**config.mk**
```make
export PLATFORM = asap7
export DESIGN_NAME = seq_detector_param
export DESIGN_NICKNAME = d
export VERILOG_FILES = /design/src/rtl/seq_detector_param.sv
export SDC_FILE = /design/constraint.sdc
export NUM_CORES = 1
export LEC_CHECK = 0
export BUFFER_PORTS_ARGS = -buffer_cell BUFx2_ASAP7_75t_R
export CAP_MARGIN = 20
export CORE_MARGIN = 1
export CORE_UTILIZATION = 30
export CORNER = BC
export CTS_CLUSTER_DIAMETER = 40
export CTS_CLUSTER_SIZE = 24
export DETAILED_ROUTE_END_ITERATION = 10
export PLACE_DENSITY = 0.5
export RECOVER_POWER = 25
export SLEW_MARGIN = 20
export SYNTH_ARGS = -nofsm -noshare
export SYNTH_HDL_FRONTEND = slang
export SYNTH_SLANG_ARGS = --single-unit
```
**constraint.sdc**
```tcl
# times in ps, capacitances in fF
create_clock -name clk -period 202 [get_ports clk]
set_clock_uncertainty 10 [all_clocks]
set_input_delay 20.2 -clock clk [delete_from_list [all_inputs] [get_ports clk]]
set_output_delay 20.2 -clock clk [all_outputs]
set_load 5 [all_outputs]
```
**src/rtl/seq_detector_param.sv**
```systemverilog
// seq_detector_param: runtime-configurable serial pattern detector.
// A shift register holds the most recent accepted bits. A fill counter
// tracks how many of them are valid. The hit flag marks the cycle after the
// final pattern bit, and detected is the registered copy of hit.
module seq_detector_param #(
   parameter  int MAX_LEN = 8,
   parameter  int CNT_W   = 8,
   localparam int LEN_W   = $clog2(MAX_LEN + 1)
) (
   input  logic               clk,
   input  logic               rst,
   input  logic               en,
   input  logic               din_valid,
   input  logic               din,
   input  logic [MAX_LEN-1:0] pattern,
   input  logic [LEN_W-1:0]   pat_len,
   input  logic               overlap,
   input  logic               cnt_clr,
   output logic               detected,
   output logic [CNT_W-1:0]   match_count,
   output logic               cfg_err
);

   localparam logic [LEN_W-1:0] FILL_MAX = LEN_W'(MAX_LEN);
   localparam logic [CNT_W-1:0] CNT_MAX  = {CNT_W{1'b1}};

   logic [MAX_LEN-1:0] r_hist;
   logic [LEN_W-1:0]   r_fill;
   logic               r_hit;
   logic               r_detected;
   logic [CNT_W-1:0]   r_count;

   logic               w_accept;
   logic [MAX_LEN-1:0] w_next_hist;
   logic [LEN_W-1:0]   w_next_fill;
   logic [MAX_LEN-1:0] w_mask;
   logic               w_bits_equal;
   logic               w_match;

   // An illegal length disables matching but leaves the shifting alone.
   assign cfg_err = (pat_len == '0) || (pat_len > FILL_MAX);

   assign w_accept    = en & din_valid;
   assign w_next_hist = {r_hist[MAX_LEN-2:0], din};
   assign w_next_fill = (r_fill == FILL_MAX) ? r_fill : r_fill + LEN_W'(1);

   // Only the low pat_len bits of the history and pattern take part in the compare.
   generate
      for (genvar gi = 0; gi < MAX_LEN; gi++) begin : g_mask
         assign w_mask[gi] = (pat_len > LEN_W'(gi));
      end
   endgenerate

   assign w_bits_equal = (((w_next_hist ^ pattern) & w_mask) == '0);
   assign w_match      = w_accept & ~cfg_err & (w_next_fill >= pat_len) & w_bits_equal;

   // History, fill level and hit flag. A non-overlapping match restarts the fill.
   always_ff @(posedge clk or posedge rst) begin
      if (rst) begin
         r_hist <= '0;
         r_fill <= '0;
         r_hit  <= 1'b0;
      end else if (!en) begin
         r_fill <= '0;
         r_hit  <= 1'b0;
      end else if (din_valid) begin
         r_hist <= w_next_hist;
         r_fill <= (w_match && !overlap) ? '0 : w_next_fill;
         r_hit  <= w_match;
      end else begin
         r_hit  <= 1'b0;
      end
   end

   // Detect pulse trails hit by one cycle, so it is fully registered.
   always_ff @(posedge clk or posedge rst) begin
      if (rst) begin
         r_detected <= 1'b0;
      end else begin
         r_detected <= r_hit;
      end
   end

   // Saturating match counter. A clear wins over a simultaneous hit.
   always_ff @(posedge clk or posedge rst) begin
      if (rst) begin
         r_count <= '0;
      end else if (cnt_clr) begin
         r_count <= '0;
      end else if (r_hit && (r_count != CNT_MAX)) begin
         r_count <= r_count + CNT_W'(1);
      end
   end

   assign detected    = r_detected;
   assign match_count = r_count;

endmodule

```
==> run metrics, run 1 <==
Least-Margin Pin Slew=~130 ps; Final Setup Violations=10; Std-Cell Rows=30; final worst slack=-24.36 ps; min Tclk post-route=226.4 ps; die footprint=105.6 um2; vias in the first global route=1,623; HPWL after DPL=373.4 um; gr ovfl total=0; synthesized area per cell=0.1380 um2; Worst VDD drop=~0.0043 V; Fmax=4418 MHz; first-pass GRT wire length=around 730 um; vias per cell=5.477; most common cell after layout, fill and taps aside=BUFx3; nature of the critical path endpoint=register; Unique masters post-synth=32; total track usage=0.05299; First DRT Iteration DRCs=38; Clock Path Buffers=2; Synth Cell Area=between 20 and 25 um2; # IOs=29; fraction of layout cells with a size suffix above 1=0.4790; max-slew violations=0; leak pwr=roughly 17 nW; Adder-Cell Fraction of Synth Area=0; number of fill cells=about 380; port bufs=28; max cap viols=0; Detailed Routing Iterations Pass 1=2; largest net degree at the start of global routing=22; die width=slightly above 10 um; Diodes inserted=0; post-route ant nets=0; Cells after Synth=between 100 and 150; fin crit share=1.121; Fin Setup TNS=-150.5 ps; RSZ-0062 raised after global routing=yes; run status=complete, but fails checks; DRC viols=0; xor/xnor share of the synthesized area=0.07801; most frequent cells in the layout=36 x BUFx3, 35 x BUFx2, 21 x DFFASRHQNx1, 21 x TIEHIx1, 19 x INVx1; htree depth=1; final hold violation count=0; dpl ws=-21.67 ps; CTS root buffer=BUFx2; synthesized flop and latch total=21; routed vias=~1,600; Critical Path Most Common Cell=OR4x1; Initial Util=0.3092; Post-Layout Inst Area=a little under 30 um2; area share of and/or/nand/nor cells after synthesis=0.2078; main combinational cell family by area after synthesis=compound AO/OA/AOI/OAI gates; GP Congestion=between 0.5 and 0.6; CP max FO=5; failing checks=negative setup slack; CP Cell Sequence=XNOR2x2 -> AO22x2 -> OR4x1 -> OR4x1 -> OA31x2 -> OA211x2 -> AO21x2; Die H=just over 10 um; Crit-path slowest cell=DFFASRHQNx1; Reg area=7.961 um2; CP Data Arrival Time=between 200 and 250 ps; Routed WL=approximately 450 um; pwr dens=between 10,000 and 15,000 mW/mm2; synth warn=1; Hold Crit Class=input pin to asynchronous set/reset pin; area occupied by multi-input gates=10.94 um2; worst setup path class=register to register; Num CTS Buffers=3; CTS tree=built; Area Overhead vs Synth=40.21%; wire length per cell=between 1.5 and 2 um; compound-gate portion of the synthesized area=0.2461; post-layout util=0.4336; CTS Sinks=21; family with the most delay on the worst path=compound AO/OA/AOI/OAI gates; sum of buffers and inverters on the critical path=0; Core Footprint=approximately 66 um2; worst skew pair latency=around 36 ps; Slew headroom=0.5797; CP Launch Type=register; placed inst area=roughly 28 um2; Final nets=about 260; clock slew at reported path FFs=approximately 28 ps; slowest stage delay, CP=approximately 48 ps; register area share after synthesis=0.3872; critical path required time=between 200 and 250 ps
-- cell type report --
| type | count | area share |
|---|---|---|
| multi-input cells | 101 | 0.3794 |
| tie cells | 21 | 0.03187 |
| flip-flops and latches | 21 | 0.2762 |
| well taps | 60 | 0.06070 |
| repair buffers | 71 | 0.2054 |
| inverters | 20 | 0.03085 |
| clock buffers | 4 | 0.01568 |
-- stage by stage --
step,total power [mW],hold WS (ps),std cells
CTS,0.3652,3.583,297
global placement,0.2576,22.29,289
finish,0.3609,2.993,298
floorplan,0.2191,5.344,169
detailed placement,0.2592,22.33,289
global route,0.3753,2.221,298
-- flip-flops by register name, indices dropped and copies added, names as in the netlist --
register and count:
detected 1, match_count 8, r_fill 4, r_hist 7
r_hit 1
-- per-layer routing --
| layer | routed length, um | global-route usage | up-vias | share of wire |
|---|---|---|---|---|
| M1 | - | - | 668 | - |
| M4 | 25 | 0.01684 | 13 | 0.056 |
| M6 | 0 | 0 | 0 | 0 |
| M3 | 239 | 0.1159 | 57 | 0.53 |
| M5 | 11 | 0.01519 | 0 | 0.025 |
| M2 | 171 | 0.1077 | 894 | 0.38 |
| M7 | 0 | 0 | - | 0 |
-- worst register-to-register path, stage delays in order (launching register included) --
cell	delay, ps
DFFASRHQNx1	48
XNOR2x2	27
AO22x2	19
OR4x1	23
OR4x1	29
OA31x2	22
OA211x2	28
AO21x2	18
-- synth_stat cells, drive strengths merged --
cell type	n	area, um2
BUF	6	0.7436
OR2	2	0.1750
AND3	14	1.225
NAND2	4	0.4082
OR3	7	0.6561
OAI21	2	0.2333
AOI211	2	0.3499
NOR2	8	0.7582
OA31	1	0.2187
OA22	1	0.1458
OA21	7	0.7144
OR5	2	0.2333
OA33	1	0.1458
OA211	3	0.3499
AND2	7	0.6124
AOI21	8	0.9331
TIEHI	1	0.04374
AO221	1	0.1458
XOR2	1	0.1604
AO22	1	0.1458
DFFASRHQN	21	7.961
AO21	17	1.502
OA222	1	0.1750
XNOR2	9	1.443
INV	20	0.8748
OR4	2	0.2041
-- report_power, final --
group          switching (mW)  leakage [nW]  internal (mW)
sequential            0.00959          2.29          0.121
combinational          0.0531          14.6         0.0726
clock                  0.0508         0.359         0.0538
total                   0.113          17.2          0.247
-- cells by family after synthesis --
| family | count (synthesis) |
|---|---|
| and+or+nand+nor | 46 |
| AOI/OAI and AO/OA | 45 |
| buffers and inverters | 26 |
| DFF | 21 |
| xor gates and xnor gates | 10 |
| other | 1 |
-- final timing paths --
path | startpoint | end | slack (ps) | cells after the start
max | r_hist[6] | r_fill[0] | -24 | 7
min | rst | r_hist[2] | 3 | 2
max reg2reg | r_hist[6] | r_fill[0] | -24 | 7
min reg2reg | match_count[7] | match_count[6] | 38 | 1
max in group asynchronous | rst | r_fill[0] | 156 | 2
min in group clk | cnt_clr | match_count[6] | 4 | 4
-- repair_timing --
item | 4_1_cts | 5_1_grt
endpoints found under the setup margin | 10 | 10
resized for setup | 2 | 1
setup buffers | 0 | 1
hold buffers | 4 | 0
pin swaps | 4 | 6
endpoints found under the hold margin | 3 | 0
(Power assumes the default switching activity.)
==> run 2: changes to the inputs <==
--- a/config.mk
+++ b/config.mk
@@ -15,6 +15,7 @@
 export DETAILED_ROUTE_END_ITERATION = 10
 export PLACE_DENSITY = 0.5
 export RECOVER_POWER = 25
+export SETUP_SLACK_MARGIN = 50.0
 export SLEW_MARGIN = 20
 export SYNTH_ARGS = -nofsm -noshare
 export SYNTH_HDL_FRONTEND = slang
==> run 2 against run 1 <==
Net effect: first-iteration DRC count shrank 18%; sequential share of layout area shrank 1.8 points; critical path depth is the same; the flow still finishes with violations (negative setup slack); total power grew 1.3%; clock-buffer cell count is the same; cell area grew 7.1%; register-to-register slack gained 2 ps; cell count grew 4.4%; combinational power is essentially flat; non-clock buffer count grew 13; critical endpoint unchanged.
==> run metrics, run 2 (synthesis results as in run 1) <==
run status=complete, but fails checks; post-route ant nets=0 (unchanged); Area Overhead vs Synth=50.21%; Least-Margin Pin Slew=136.2 ps (+1.679 ps); vias per cell=5.653 (+3.2%); final worst slack=-21.86 ps (+2.491 ps); CP Launch Type=register; CP Cell Sequence=OA211x2 -> AO21x1 -> AND2x2 -> OR4x1 -> OA31x2 -> OA211x2 -> AO21x2; # IOs=29 (unchanged); CTS root buffer=BUFx2; CP max FO=7 (+2); Total Power=0.3656 mW (+1.3%); fraction of layout cells with a size suffix above 1=0.5378 (+0.05886); Die H=10.28 um (unchanged); htree depth=1 (unchanged); Final nets=271 (+5.0%); Num CTS Buffers=3 (unchanged); fin crit share=1.108 (-0.01233); GP Congestion=0.5369 (-2.6%); CP Data Arrival Time=250 ps (about the same); Crit-path slowest cell=DFFASRHQNx1; HPWL after DPL=368.4 um (-1.3%); First DRT Iteration DRCs=31 (-18%); port bufs=28 (unchanged); Detailed Routing Iterations Pass 1=2 (unchanged); first-pass GRT wire length=752 um (+3.3%); Slew headroom=0.5745 (-0.005246); dpl ws=-23.61 ps (-1.940 ps); min Tclk post-route=223.9 ps (-2.491 ps); max cap viols=0 (unchanged); Critical Path Most Common Cell=OA211x2; Worst VDD drop=0.003446 V (-20%); wire length per cell=1.498 um (-0.33%); worst skew pair latency=36 ps (about the same); max-slew violations=0 (unchanged); die footprint=105.6 um2 (unchanged); Fin Setup TNS=-100.6 ps (+49.96 ps); slowest stage delay, CP=53 ps (+5 ps); vias in the first global route=1,643 (+1.2%); nature of the critical path endpoint=register; critical path required time=228 ps (+3 ps); Initial Util=0.3092 (unchanged); Diodes inserted=0 (unchanged); Routed WL=466 um (+4.0%); RSZ-0062 raised after global routing=yes; Clock Path Buffers=2 (unchanged); most common cell after layout, fill and taps aside=BUFx3; worst setup path class=register to register; routed vias=1,758 (+7.7%); largest net degree at the start of global routing=22 (unchanged); Core Footprint=66.48 um2 (unchanged); failing checks=negative setup slack; total track usage=0.05401 (+0.001013); max reg flops=8 (unchanged); leak pwr=20.75 nW (+21%); Final Setup Violations=10 (unchanged); gr ovfl total=0 (unchanged); most frequent cells in the layout=51 x BUFx3, 24 x BUFx2, 21 x DFFASRHQNx1, 21 x TIEHIx1, 16 x AO21x1; Fmax=4467 MHz (+1.1%); die width=10.28 um (unchanged); pwr dens=11,840 mW/mm2 (-5.4%); clock slew at reported path FFs=28 ps (about the same); Std-Cell Rows=30 (unchanged); DRC viols=0 (unchanged); CTS Sinks=21 (unchanged); final hold violation count=0 (unchanged); CTS tree=built; Hold Crit Class=input pin to register
run 2: power by group:
group | internal [mW] | switching (mW)
sequential | 0.121 | 0.00932
combinational | 0.0745 | 0.0533
clock | 0.0539 | 0.0536
total | 0.249 | 0.116
run 2: cell type report:
class                      count  area [um2]
clock buffer                   4      0.4520
fill                         366       35.60
inverter                      20       1.064
multi-input combinational    101       10.99
sequential                    21       7.961
tap                           60       1.750
tie                           21      0.9185
timing repair buffer          84       7.742
run 2: critical path: cells and delay by family, from the launching register on:
| family | cells | cell delay, ps |
|---|---|---|
| AO/OA/AOI/OAI | 5 | 118 |
| flip-flops | 1 | 53 |
| AND/OR/NAND/NOR | 2 | 43 |
run 2: stage by stage:
| step | hold WS, ps | instance area (um2) | cells | utilization |
|---|---|---|---|---|
| 2_1_floorplan | 5.344 | 21.43 | 169 | - |
| 3_3_place_gp | 22.25 | 27.95 | 290 | 0.4204 |
| 3_5_place_dp | 22.08 | 27.95 | 290 | 0.4204 |
| 4_1_cts | 0.04145 | 29.87 | 303 | 0.4493 |
| 5_1_grt | 0.01960 | 30.88 | 311 | 0.4645 |
| 6_report | 0.3576 | 30.88 | 311 | 0.4645 |
run 2: worst paths after layout:
check / start / to / slack (ps) / cells after the start
worst max-delay path: r_fill[3] / r_fill[0] / -22 / 7
worst min-delay path: din / r_hist[0] / 0.4 / 3
worst max register to register: r_fill[3] / r_fill[0] / -22 / 7
worst min register to register: r_hit / detected / 38 / 2
max in group asynchronous: rst / r_fill[0] / 156 / 2
min in group asynchronous: rst / r_hist[5] / 3 / 2
run 2: repair_timing:
item / 4_1_cts / 5_1_grt
gates resized for setup: 33 / 11
setup buffers: 5 / 8
setup endpoints to repair: 21 / 21
hold buffers: 3 / 0
pin swaps: 7 / 6
hold endpoints to repair: 7 / 0
gates cloned: 1 / 0
run 2: per-layer routing:
layer / wire (um) / track usage / vias up / part of all wire
M1: - / - / 694 / -
M2: 171 / 0.1100 / 966 / 0.37
M3: 246 / 0.1182 / 86 / 0.53
M4: 38 / 0.01871 / 12 / 0.082
M5: 10 / 0.01363 / 0 / 0.021
M6: 0 / 0 / 0 / 0
M7: 0 / 0 / - / 0
==> run 3: changes to the inputs <==
--- a/config.mk
+++ b/config.mk
@@ -5,6 +5,7 @@
 export SDC_FILE = /design/constraint.sdc
 export NUM_CORES = 1
 export LEC_CHECK = 0
+export ABC_AREA = 1
 export BUFFER_PORTS_ARGS = -buffer_cell BUFx2_ASAP7_75t_R
 export CAP_MARGIN = 20
 export CORE_MARGIN = 1
@@ -13,7 +14,7 @@
 export CTS_CLUSTER_DIAMETER = 40
 export CTS_CLUSTER_SIZE = 24
 export DETAILED_ROUTE_END_ITERATION = 10
-export PLACE_DENSITY = 0.5
+export PLACE_DENSITY = 0.48
 export RECOVER_POWER = 25
 export SETUP_SLACK_MARGIN = 50.0
 export SLEW_MARGIN = 20
==> constraint.sdc (replaced) <==
# times in ps, capacitances in fF
create_clock -name clk -period 280 [get_ports clk]
set_clock_uncertainty 10 [all_clocks]
set_input_delay 42 -clock clk [delete_from_list [all_inputs] [get_ports clk]]
set_output_delay 42 -clock clk [all_outputs]
set_load 5 [all_outputs]
==> run 3 against run 2 <==
Net effect: the run now ends clean; worst hold slack improved by 6.8 ps; global-route usage decreased by 0.91 points; clock power decreased by 51%; sequential cell count unchanged; worst setup slack improved by 94 ps; synthesized cell count increased by 11%; wire length decreased by 15%; sequential power decreased by 26%; via count decreased by 17%; cell area decreased by 9.3%; critical path depth unchanged; critical endpoint unchanged; largest cell class unchanged; highest routed layer unchanged.
==> run metrics, run 3 <==
run status=complete, no violations; Critical Path Most Common Cell=NOR3x2; leak pwr=14.17 nW (-32%); Fin Setup TNS=0 ps (+100.6 ps); Fmax=4821 MHz (+7.9%); wire length per cell=1.397 um (-6.8%); min Tclk post-route=207.4 ps (-16.43 ps); sum of buffers and inverters on the critical path=0 (unchanged); CTS root buffer=BUFx2; Least-Margin Pin Slew=133.5 ps (-2.660 ps); max reg flops=8 (unchanged); gr ovfl total=0 (unchanged); synthesized flop and latch total=21 (unchanged); GP Congestion=0.5123 (-4.6%); worst skew pair latency=35 ps (about the same); DRC viols=0 (unchanged); Final nets=238 (-12%); CTS Sinks=21 (unchanged); Detailed Routing Iterations Pass 1=3 (+1); nature of the critical path endpoint=register; register area share after synthesis=0.3480 (-0.03924); Post-Layout Inst Area=27.99 um2 (-9.3%); pwr dens=7976 mW/mm2 (-33%); Reg2Reg Launch Point=r_fill[1]; total track usage=0.04492 (-0.009083); Synth Cell Area=22.88 um2 (+11%); most frequent cells in the layout=32 x BUFx2, 21 x INVx1, 21 x DFFASRHQNx1, 21 x TIEHIx1; port bufs=28 (unchanged); CP Data Arrival Time=221 ps (-29 ps); First DRT Iteration DRCs=15 (-52%); worst setup path class=register to register; post-route ant nets=0 (unchanged); max-slew violations=0 (unchanged); CP Launch Point=r_fill[1]; Async S/R FF share, synth=1.000 (unchanged); Non-Filler Instances=282 (-9.3%); vias per cell=5.188 (-8.2%); worst hold slack=7.150 ps (+6.792 ps); Routed WL=394 um (-15%); synth warn=1 (unchanged); CP Launch Type=register; Core Footprint=75.12 um2 (+13%); synth cell count leaders=21 x DFFASRHQNx1, 21 x INVx1, 18 x NAND2x1, 18 x NOR2x1, 15 x AOI21x1; ranking of synthesized cells by area=DFFASRHQNx1 35%, AOI21x1 7.6%, OAI21x1 7.1%, XOR2x2 7.0%, NAND2x1 6.9%; cts hold-fix bufs=0 (-3); fraction of layout cells with a size suffix above 1=0.3532 (-0.1846); final worst slack=72.56 ps (+94.43 ps); Inst Count DP=274 (-5.5%); largest net degree at the start of global routing=22 (unchanged); Synth top area share=0.3480 (-0.03924); Slew headroom=0.5828 (+0.008313); dpl ws=61.19 ps (+84.80 ps); Reg area=7.961 um2 (unchanged); Area Overhead vs Synth=22.37%; leading area contributor after synthesis=DFFASRHQNx1; most common cell after layout, fill and taps aside=BUFx2; Primary FF master, synth=DFFASRHQNx1; vias in the first global route=1,385 (-16%); htree depth=1 (unchanged); number of fill cells=409 (+12%); first-pass GRT wire length=645 um (-14%); synthesized area per cell=0.1378 um2 (-0.12%); CTS tree=built; Num CTS Buffers=3 (unchanged); placed inst area=27.24 um2 (-2.6%); fin crit share=0.7409 (-0.3674); Die H=10.73 um (+4.4%); die width=10.73 um (+4.4%); family with the most delay on the worst path=simple AND/OR/NAND/NOR gates; Diodes inserted=0 (unchanged); RSZ-0062 raised after global routing=no; Total Power=0.2233 mW (-39%); area occupied by multi-input gates=13.05 um2 (+19%); Hold Crit Class=input pin to register; HP Start=cnt_clr; CP Cell Sequence=NOR3x2 -> XOR2x2 -> AOI21x1 -> NOR2x1 -> NAND2x1 -> NOR3x2 -> OAI21x1; final hold violation count=0 (unchanged); Unique masters post-synth=27 (-16%); Clock Path Buffers=2 (unchanged); Crit-path slowest cell=DFFASRHQNx1; Cells after Synth=166 (+11%); max cap viols=0 (unchanged); slowest stage delay, CP=64 ps (+11 ps); critical path required time=294 ps (+65 ps); die footprint=115.2 um2 (+9.0%); # IOs=29 (unchanged); Final Setup Violations=0 (-10); Std-Cell Rows=32 (+6.7%); CP max FO=5 (-2); clock slew at reported path FFs=26 ps (-2 ps); Initial Util=0.3045 (-0.004670); Worst VDD drop=0.001757 V (-49%); HPWL after DPL=330.1 um (-10%); post-layout util=0.3727 (-0.09180); routed vias=1,463 (-17%)
-- run 3: cell types whose count changed after synthesis, sizes merged, moves of 6 or more --
| cell | delta |
|---|---|
| AND3 | -8 |
| AO21 | -11 |
| AOI21 | +7 |
| INV | +8 |
| NAND2 | +17 |
| NOR2 | +15 |
| OAI21 | +12 |
| OR3 | -7 |
| XNOR2 | -6 |
| XOR2 | +9 |
-- run 3: worst paths after layout --
path,to,slack (ps),depth (start not counted)
setup / recovery,r_fill[0],73,7
hold / removal,match_count[0],7,2
setup reg to reg,r_fill[0],73,7
hold reg to reg,match_count[6],29,1
max in group asynchronous,r_fill[3],211,2
min in group asynchronous,match_count[1],26,2
-- run 3: cell families (layout without fill, tap and decap cells) --
group                     after synthesis  count (layout)  synth area share
xor gates and xnor gates               13              13           0.09114
buffers and inverters                  32              64           0.07967
DFF                                    21              21            0.3480
and+or+nand+nor                        62              62            0.2976
other                                   1              21          0.001912
AOI/OAI and AO/OA                      37              37            0.1816
-- run 3: routing by layer --
metal | GRT usage | vias to the layer above | routed length, um
M1 | - | 597 | -
M2 | 0.09921 | 791 | 163
M3 | 0.08679 | 53 | 184
M4 | 0.01973 | 22 | 26
M5 | 0.01454 | 0 | 20
M6 | 0 | 0 | 0
M7 | 0 | - | 0
-- run 3: layout make-up --
| class | count | share of cell area |
|---|---|---|
| clock buffer | 4 | 0.01042 |
| multi-input combinational | 112 | 0.4661 |
| sequential | 21 | 0.2844 |
| tie | 21 | 0.03281 |
| tap | 64 | 0.06667 |
| inverter | 28 | 0.05000 |
| timing repair buffer | 32 | 0.08958 |
-- run 3: what timing repair did --
| action | 4_1_cts | 5_1_grt |
|---|---|---|
| setup endpoints to repair | 0 | 2 |
| setup buffers | 0 | 4 |
| gates resized for setup | 0 | 0 |
-- run 3: power by group --
group / switching (mW) / internal (mW) / total (mW)
Clock: 0.0336 / 0.0192 / 0.0527
Combinational: 0.0411 / 0.0326 / 0.0737
Sequential: 0.0106 / 0.0862 / 0.0968
Total: 0.0852 / 0.138 / 0.223
